[src/rtl/load_unit.sv]
// load_unit: MEM-stage load controller; one word-aligned read over req/gnt/rvalid, then byte/half extract and extend.
// Ports: i_clk, i_rst_n (async active-low) | load request i_ld_valid/i_ld_op/i_ld_addr, o_ld_ready
//        memory o_mem_req/o_mem_addr, i_mem_gnt/i_mem_rvalid/i_mem_rdata | result o_rd_valid/o_rd_data/o_rd_err
// Optional: define LOAD_ALIGN_EXC_EN to turn misaligned lw/lh/lhu into an immediate error response.
module load_unit #(
  parameter int TIMEOUT_CYC = 255,
  parameter int CNT_W = 8
) (
  input  logic        i_clk,
  input  logic        i_rst_n,
  input  logic        i_ld_valid,
  input  logic [2:0]  i_ld_op,
  input  logic [31:0] i_ld_addr,
  output logic        o_ld_ready,
  output logic        o_mem_req,
  output logic [31:0] o_mem_addr,
  input  logic        i_mem_gnt,
  input  logic        i_mem_rvalid,
  input  logic [31:0] i_mem_rdata,
  output logic        o_rd_valid,
  output logic [31:0] o_rd_data,
  output logic        o_rd_err
);
  typedef enum logic [1:0] {IDLE, REQ, WAIT, RESP} state_t;
  state_t           r_state;
  logic [CNT_W-1:0] r_cnt;
  logic [2:0]       r_op;
  logic [1:0]       r_b;
  logic             w_mis;
  logic [7:0]       w_byte;
  logic [15:0]      w_half;
  logic [31:0]      w_ext;
`ifdef LOAD_ALIGN_EXC_EN
  always_comb w_mis = ((i_ld_op == 3'd0 || i_ld_op > 3'd4) && i_ld_addr[1:0] != 2'd0) ||
                      ((i_ld_op == 3'd3 || i_ld_op == 3'd4) && i_ld_addr[0]);
`else
  always_comb w_mis = 1'b0;
`endif
  always_comb begin
    w_byte = r_b == 2'd0 ? i_mem_rdata[7:0] : r_b == 2'd1 ? i_mem_rdata[15:8] :
             r_b == 2'd2 ? i_mem_rdata[23:16] : i_mem_rdata[31:24];
    w_half = r_b[1] ? i_mem_rdata[31:16] : i_mem_rdata[15:0];
    w_ext  = r_op == 3'd1 ? {{24{w_byte[7]}}, w_byte} :
             r_op == 3'd2 ? {24'd0, w_byte} :
             r_op == 3'd3 ? {{16{w_half[15]}}, w_half} :
             r_op == 3'd4 ? {16'd0, w_half} : i_mem_rdata;
  end
  always_ff @(posedge i_clk or negedge i_rst_n) begin
    if (!i_rst_n) begin
      r_state    <= IDLE;
      r_cnt      <= '0;
      r_op       <= 3'd0;
      r_b        <= 2'd0;
      o_ld_ready <= 1'b1;
      o_mem_req  <= 1'b0;
      o_mem_addr <= 32'd0;
      o_rd_valid <= 1'b0;
      o_rd_data  <= 32'd0;
      o_rd_err   <= 1'b0;
    end else begin
      case (r_state)
        IDLE: if (i_ld_valid) begin
          r_op       <= i_ld_op;
          r_b        <= i_ld_addr[1:0];
          o_mem_addr <= {i_ld_addr[31:2], 2'b00};
          o_ld_ready <= 1'b0;
          if (w_mis) begin
            r_state    <= RESP;
            o_rd_valid <= 1'b1;
            o_rd_data  <= 32'd0;
            o_rd_err   <= 1'b1;
          end else begin
            r_state   <= REQ;
            o_mem_req <= 1'b1;
          end
        end
        REQ: if (i_mem_gnt) begin
          r_state   <= WAIT;
          o_mem_req <= 1'b0;
          r_cnt     <= '0;
        end
        WAIT: if (i_mem_rvalid) begin
          r_state    <= RESP;
          o_rd_valid <= 1'b1;
          o_rd_data  <= w_ext;
          o_rd_err   <= 1'b0;
        end else if (r_cnt == CNT_W'(TIMEOUT_CYC - 1)) begin
          r_state    <= RESP;
          o_rd_valid <= 1'b1;
          o_rd_data  <= 32'd0;
          o_rd_err   <= 1'b1;
        end else begin
          r_cnt <= r_cnt + CNT_W'(1);
        end
        RESP: begin
          r_state    <= IDLE;
          o_rd_valid <= 1'b0;
          o_ld_ready <= 1'b1;
        end
        default: r_state <= IDLE;
      endcase
    end
  end
endmodule

[config.mk]
export PLATFORM = ihp-sg13g2
export DESIGN_NAME = load_unit
export DESIGN_NICKNAME = d
export VERILOG_FILES = /design/src/rtl/load_unit.sv
export SDC_FILE = /design/constraint.sdc
export NUM_CORES = 1
export LEC_CHECK = 0
export BUFFER_PORTS_ARGS = -buffer_cell sg13g2_buf_4
export CORE_MARGIN = 18
export CORE_UTILIZATION = 36
export CTS_CLUSTER_DIAMETER = 150
export DETAILED_ROUTE_END_ITERATION = 10
export SYNTH_ARGS = -nofsm -noshare
export SYNTH_HDL_FRONTEND = slang
export SYNTH_SLANG_ARGS = --single-unit
[constraint.sdc]
create_clock -name i_clk -period 3.1 [get_ports i_clk]
set_input_delay 0 -clock i_clk [delete_from_list [all_inputs] [get_ports i_clk]]
set_output_delay 0 -clock i_clk [all_outputs]
set_load 0.05 [all_outputs]
==> metrics.txt, run 1 <==
Remaining Overflow, GRT=0; Worst-Margin Slew=497 ps; first-pass GRT wire length=25.7 mm; Post-CTS Setup Repair Bufs=0; Required @ worst endpoint=3270 ps; Final TNS setup=0 ps; Post-Synthesis Cell Area=roughly 7200 um2; Clock Latency Late Sink=290 ps; Vias=between 3000 and 4000; GR Util All Layers=7.34%; FP Rows=37; syn_area_per_cell=19.6 um2; slew margin rel.=about four fifths; PortBufs=137; residual DRC count=0; Post-DRT Antenna Nets=0; Main synth FF type=dfrbpq_1; area grow syn2layout=52.3%; minimum clock period after layout=between 1500 and 2000 ps; clock transition at the registers of the reported paths=30 ps; RSZ-0062 raised after global routing=no; CTS tree=done; ratio of cells with drive above 1 in the final layout=26.1%; CTS H-tree depth=4; floorplan core area=19700 um2; largest net degree at the start of global routing=17; DRT Wirelength=approximately 17 mm; initial core utilization=a little over a third; #FFs+latches synth=a little over 80; drt first-iter violations=roughly 150; Die Height=177 um; clock buffer depth=2; gp weighted congestion=about 0.55; Pleak=652 nW; largest area contributor in the netlist=dfrbpq_1; MaxCap Viol Count=0; worst hold-check path type=input pin to flip-flop; post_cts resized=0; pwr dens=~500 nW/um2; Cells after Synth=367; die area=31400 um2; status=finished, violations left; first drt pass iteration count=4; Final Skew=3.02 ps; # setup viols final=0; Synth top cells by count=dfrbpq_1, mux2_1, nand2_1; post-synthesis cell type count=31; initial antenna violation count=0; Top Metal Used=Metal4; count of pins over their slew limit=0; Metal4 WL=205 um; Worst Path Arrival=1780 ps; Seq/Total Area, Yosys=55.2%; vias in the first global route=3711; top-area cell type share of the netlist area=55.2%; top-count cell post-synth=dfrbpq_1; Metal2 WL=9.42 mm; routed length per instance=27.6 um; worst-path fanout max=8; fin crit share=between 50% and 60%; Diodes inserted=0; max-fanout violation count=1; Die Wd=approximately 180 um; final hold slack=~14 ps; CP Capture Type=flip-flop; Tapcells=0; Synth area leaders=dfrbpq_1, mux2_1, a21oi_1; CTS Buf Count=17; maximum VDD drop=6.18 mV; HPWL Detailed=13.1 mm; failing checks=fanout limit; Max Freq=between 0.6 and 0.7 GHz; vias per cell=5.70; I/O Pins=between 100 and 150; yosys warns=1; nets=between 600 and 700; CTS root buffer=buf_8; endpoints failing hold=0; Startpoint Class=flip-flop; Crit Path Category=flip-flop to flip-flop; WL Metal3=~7.1 mm; CTS Sinks=81
==> cell usage in the layout, fill, tap and decap left out <==
cell,instances
and2_1,1
nor2_2,1
o21ai_1,9
dlygate4sd3_1,55
nor3_1,6
and3_1,1
nor4_2,1
nand2_1,40
nand2b_1,6
nor2_1,7
xor2_1,2
nor4_1,1
nor2b_1,5
dfrbpq_1,81
mux2_1,55
mux4_1,7
nand4_1,3
a21o_1,4
tielo,2
and4_1,2
or2_1,1
inv_1,50
nand3_1,16
nor2b_2,1
buf_4,137
a21oi_1,32
buf_1,35
buf_8,1
xnor2_1,2
a22oi_1,24
nand2_2,1
buf_16,16
==> worst paths after layout <==
kind,from,to,slack (ps),depth (start not counted)
worst min register to register,o_rd_data[0]$_DFFE_PN0P_,o_rd_data[0]$_DFFE_PN0P_,280,2
worst max register to register,r_state[0]$_DFFE_PN0P_,o_mem_addr[7]$_DFFE_PN0P_,1500,5
worst min-delay path,i_mem_rdata[22],o_rd_data[22]$_DFFE_PN0P_,10,5
worst max-delay path,r_state[0]$_DFFE_PN0P_,o_mem_addr[7]$_DFFE_PN0P_,1500,5
max in group asynchronous,i_rst_n,o_mem_req$_DFFE_PN0P_,1930,6
min in group asynchronous,i_rst_n,o_rd_data[22]$_DFFE_PN0P_,270,2
==> power breakdown <==
group / switching (W) / internal, W / total (W)
clock: 0.000342 / 0.000786 / 0.00113
sequential: 0.000195 / 0.00203 / 0.00222
combinational: 0.00116 / 0.000925 / 0.00209
total: 0.00170 / 0.00374 / 0.00544
==> critical path, cell delays in order (launching register included) <==
cell and delay [ps]:
dfrbpq_1 240, nor3_1 430, buf_1 270, buf_1 140, buf_1 200, mux2_1 200
==> registers in the layout, indices dropped and copies added, names as in the netlist <==
register,flops
o_mem_req,1
r_b,2
o_rd_err,1
o_rd_data,32
o_rd_valid,1
r_state,2
r_op,3
r_cnt,8
o_mem_addr,30
o_ld_ready,1
==> timing repair <==
| item | in CTS | in global routing |
|---|---|---|
| hold buffers | 55 | 0 |
| setup endpoints to repair | 0 | 0 |
| endpoints found under the hold margin | 58 | 0 |
==> through the flow <==
step           worst slack (ps)  utilization [%]  total power, W  std cells  instance area (um2)
2_1_floorplan              2010                -         0.00356        368                 7200
3_3_place_gp               1520             46.9         0.00424        518                 9220
3_5_place_dp               1470             46.9         0.00427        518                 9220
4_1_cts                    1470             55.7         0.00546        605                11000
5_1_grt                    1310             55.7         0.00566        605                11000
6_report                   1500             55.7         0.00544        605                11000
==> metal layers <==
metal,vias to the layer above,track usage [%]
Metal4,0,0.173
Metal5,-,0
Metal3,31,11.0
Metal2,1603,19.1
Metal1,1813,-
==> area by class of cell <==
cell class	count	area, um2
clock buffer	17	749
clock inverter	15	81.6
fill	1022	8720
inverter	35	191
multi-input combinational	228	2810
sequential	81	3970
tie	2	14.5
timing repair buffer	227	3140
==> logic make-up (layout without fill, tap and decap cells) <==
family                    count (synthesis)  after routing  synth area share, %
AOI/OAI and AO/OA                        69             69                 9.50
xor gates and xnor gates                  4              4                0.808
buffers and inverters                    57            294                 5.65
DFF                                      81             81                 55.2
muxes                                    62             62                 17.6
other                                     1              2                0.101
and+or+nand+nor                          93             93                 11.1
Power figures use the tool's default switching activity.
==> run 2, diff against run 1 <==
- ABC_AREA: not set -> 1
- clock period: 3.1 -> 1.6 ns (I/O delays scaled with it)
==> run 2 against run 1 <==
Effect of this change:
- the flow still finishes with violations (fanout limit)
- synthesized area increased by 14%
- routed wire length grew 14%
- total power up 110%
- maximum frequency rose by 19%
- cell count increased by 27%
- sequential power rose by 97%
- first-iteration DRC count rose by 54%
- non-clock buffer count grew 11
==> metrics.txt, run 2 <==
status=finished, violations left; failing checks=fanout limit; Synth top cells by count=nand2_1, dfrbpq_1, inv_1; max-fanout violation count=1; Tapcells=0; nets=828; Main synth FF type=dfrbpq_1; syn_area_per_cell=15.6 um2; post-synthesis simple-gate area fraction=26.2%; worst reg2reg path depth=9; hold path depth=5; die area=approximately 35000 um2; Post-Synthesis Cell Area=8230 um2; MaxCap Viol Count=0; CTS root buffer=buf_8; minimum clock period after layout=approximately 1300 ps; initial antenna violation count=0; post_cts resized=0; CTS Sinks=81; xor/xnor share of the synthesized area=0%; worst-path fanout max=8; routed length per instance=about 25 um; worst hold-check path type=input pin to flip-flop; fin crit share=84.2%; final hold slack=12.6 ps; Synth area leaders=dfrbpq_1, nand2_1, nand2_2; Final Skew=6.46 ps; Vias=4098; dpl ws=284 ps; count of pins over their slew limit=0; PortBufs=137; vias per cell=5.33; CTS H-tree depth=4; Remaining Overflow, GRT=0; WHS Endpoint=o_rd_data[7]$_DFFE_PN0P_; most common cell after layout, fill and taps aside=buf_4; post-synthesis cell type count=27; #FFs+latches synth=81; Worst Path Arrival=1500 ps; Cells after Synth=529; Die Height=between 150 and 200 um; Fillers=between 1000 and 1500; clock transition at the registers of the reported paths=30 ps; most frequent cells in the layout=buf_4, nand2_1, dfrbpq_1, inv_1, dlygate4sd3_1; Largest register FFs=32; drt first-iter violations=between 200 and 250; Max Freq=between 0.7 and 0.8 GHz; largest net degree at the start of global routing=17; largest area contributor in the netlist=dfrbpq_1; Combinational Power Share=between 40% and 50%; Placement Cell Area=around 10000 um2; clock buffer depth=2; Hold Buf Count CTS=53; final instance area=11800 um2; RSZ-0062 raised after global routing=no; top-count cell post-synth=nand2_1; Seq/Total Area, Yosys=48.2%; Die Wd=around 190 um; origin of the critical flop-to-flop path=r_b[1]$_DFFE_PN0P_; Sw Share=34.7%; area grow syn2layout=43.3%; PnR worst setup slack=253 ps; Pleak=between 700 and 800 nW; pwr dens=953 nW/um2; DRT Wirelength=19.1 mm; floorplan core area=22200 um2; r2r setup slk=250 ps; biggest regs=o_rd_data: 32 flops, o_mem_addr: 30 flops, r_cnt: 8 flops; Diodes inserted=0; sequential group share of total power=39.0%; main combinational cell family by area after synthesis=simple AND/OR/NAND/NOR gates; CP Launch Point=r_b[1]$_DFFE_PN0P_; ratio of cells with drive above 1 in the final layout=29.3%; maximum VDD drop=15.8 mV; initial core utilization=between 30% and 40%; Startpoint Class=flip-flop; vias in the first global route=4320; Int Power=0.00734 W; endpoints failing hold=0; Clk pwr share=about a fifth; Post-CTS Setup Repair Bufs=0; Post-DRT Antenna Nets=0; slew margin rel.=87.5%; CTS Buf Count=17; first drt pass iteration count=4; # setup viols final=0; switching pwr=around 0.004 W; reg2reg end=o_rd_data[20]$_DFFE_PN0P_; mux share of post-synthesis cell area=6.61%; GR Util All Layers=around 7.4%; FP Rows=39; CP Capture Type=flip-flop; Final TNS setup=0 ps; yosys warns=1; first-pass GRT wire length=a little under 30 mm; gp weighted congestion=0.527; Top reg by flops=o_rd_data; Required @ worst endpoint=between 1500 and 2000 ps; worst hold path startpoint=i_mem_rdata[23]; Worst-Margin Slew=314 ps; residual DRC count=0; CTS tree=done; Compound-Gate Fraction of Synth Area=8.00%; Clock Latency Late Sink=290 ps; Crit Path Category=flip-flop to flip-flop; I/O Pins=140; HPWL Detailed=approximately 15 mm; top-area cell type share of the netlist area=48.2%
run 2: changes by cell type in the layout (fill, tap and decap cells not counted), sizes merged, moves of 9 or more:
cell   delta
nand2   +127
inv      +29
a22oi    -24
buf      +13
o21ai    +33
nand3     +9
mux2     -25
nor2     +16
run 2: metrics by stage:
stage | instances | total power, W | utilization [%]
2_1_floorplan | 530 | 0.00759 | -
3_3_place_gp | 684 | 0.00889 | 45.4
3_5_place_dp | 684 | 0.00895 | 45.4
4_1_cts | 769 | 0.0113 | 53.1
5_1_grt | 769 | 0.0118 | 53.1
6_report | 769 | 0.0112 | 53.1
run 2: cell type report:
type	count	area (um2)	share of cell area, %
sequential	81	3970	33.7
multi-input combinational	352	3360	28.5
tie	2	14.5	0.123
inverter	64	414	3.51
timing repair buffer	238	3210	27.2
clock buffer	17	749	6.35
clock inverter	15	81.6	0.692
run 2: cell families (layout without fill, tap and decap cells):
| logic type | after synthesis | after routing |
|---|---|---|
| mux | 30 | 30 |
| other cells | 1 | 2 |
| compound gates | 71 | 71 |
| flops | 81 | 81 |
| buf+inv | 95 | 334 |
| simple gates | 251 | 251 |
run 2: worst max-delay path by stage:
stage                                      to  slack (ps)  cells past startpoint
global route        o_rd_data[26]$_DFFE_PN0P_         170                      9
floorplan           o_rd_data[15]$_DFFE_PN0P_         620                     10
CTS                 o_rd_data[20]$_DFFE_PN0P_         290                      9
finish              o_rd_data[20]$_DFFE_PN0P_         250                      9
global placement    o_rd_data[13]$_DFFE_PN0P_         350                      7
detailed placement  o_rd_data[13]$_DFFE_PN0P_         280                      7
run 2: critical path, cell delays in order, from the launching register on:
cell	delay (ps)
dfrbpq_1	370
nand2_1	120
o21ai_1	70
nand3_1	210
buf_1	180
nand2_1	60
nand2_1	60
nand2_2	40
nand2_2	50
o21ai_1	50
run 2: metal layers:
| metal | global-route usage (%) | up-vias | wire, um | share of wire [%] |
|---|---|---|---|---|
| Metal1 | - | 2213 | - | - |
| Metal2 | 20.1 | 1812 | 11300 | 59 |
| Metal3 | 10.5 | 73 | 7370 | 39 |
| Metal4 | 0 | 0 | 406 | 2.1 |
| Metal5 | 0 | - | 0 | 0 |
run 2: power by group through the flow:
stage	Combinational [W]	Sequential [W]	Clock, W
after CTS	0.00468	0.00439	0.00226
after global routing	0.00499	0.00446	0.00233
after detailed placement	0.00455	0.00440	0
final	0.00464	0.00438	0.00222
after global placement	0.00451	0.00438	0
after floorplan	0.00205	0.00554	0
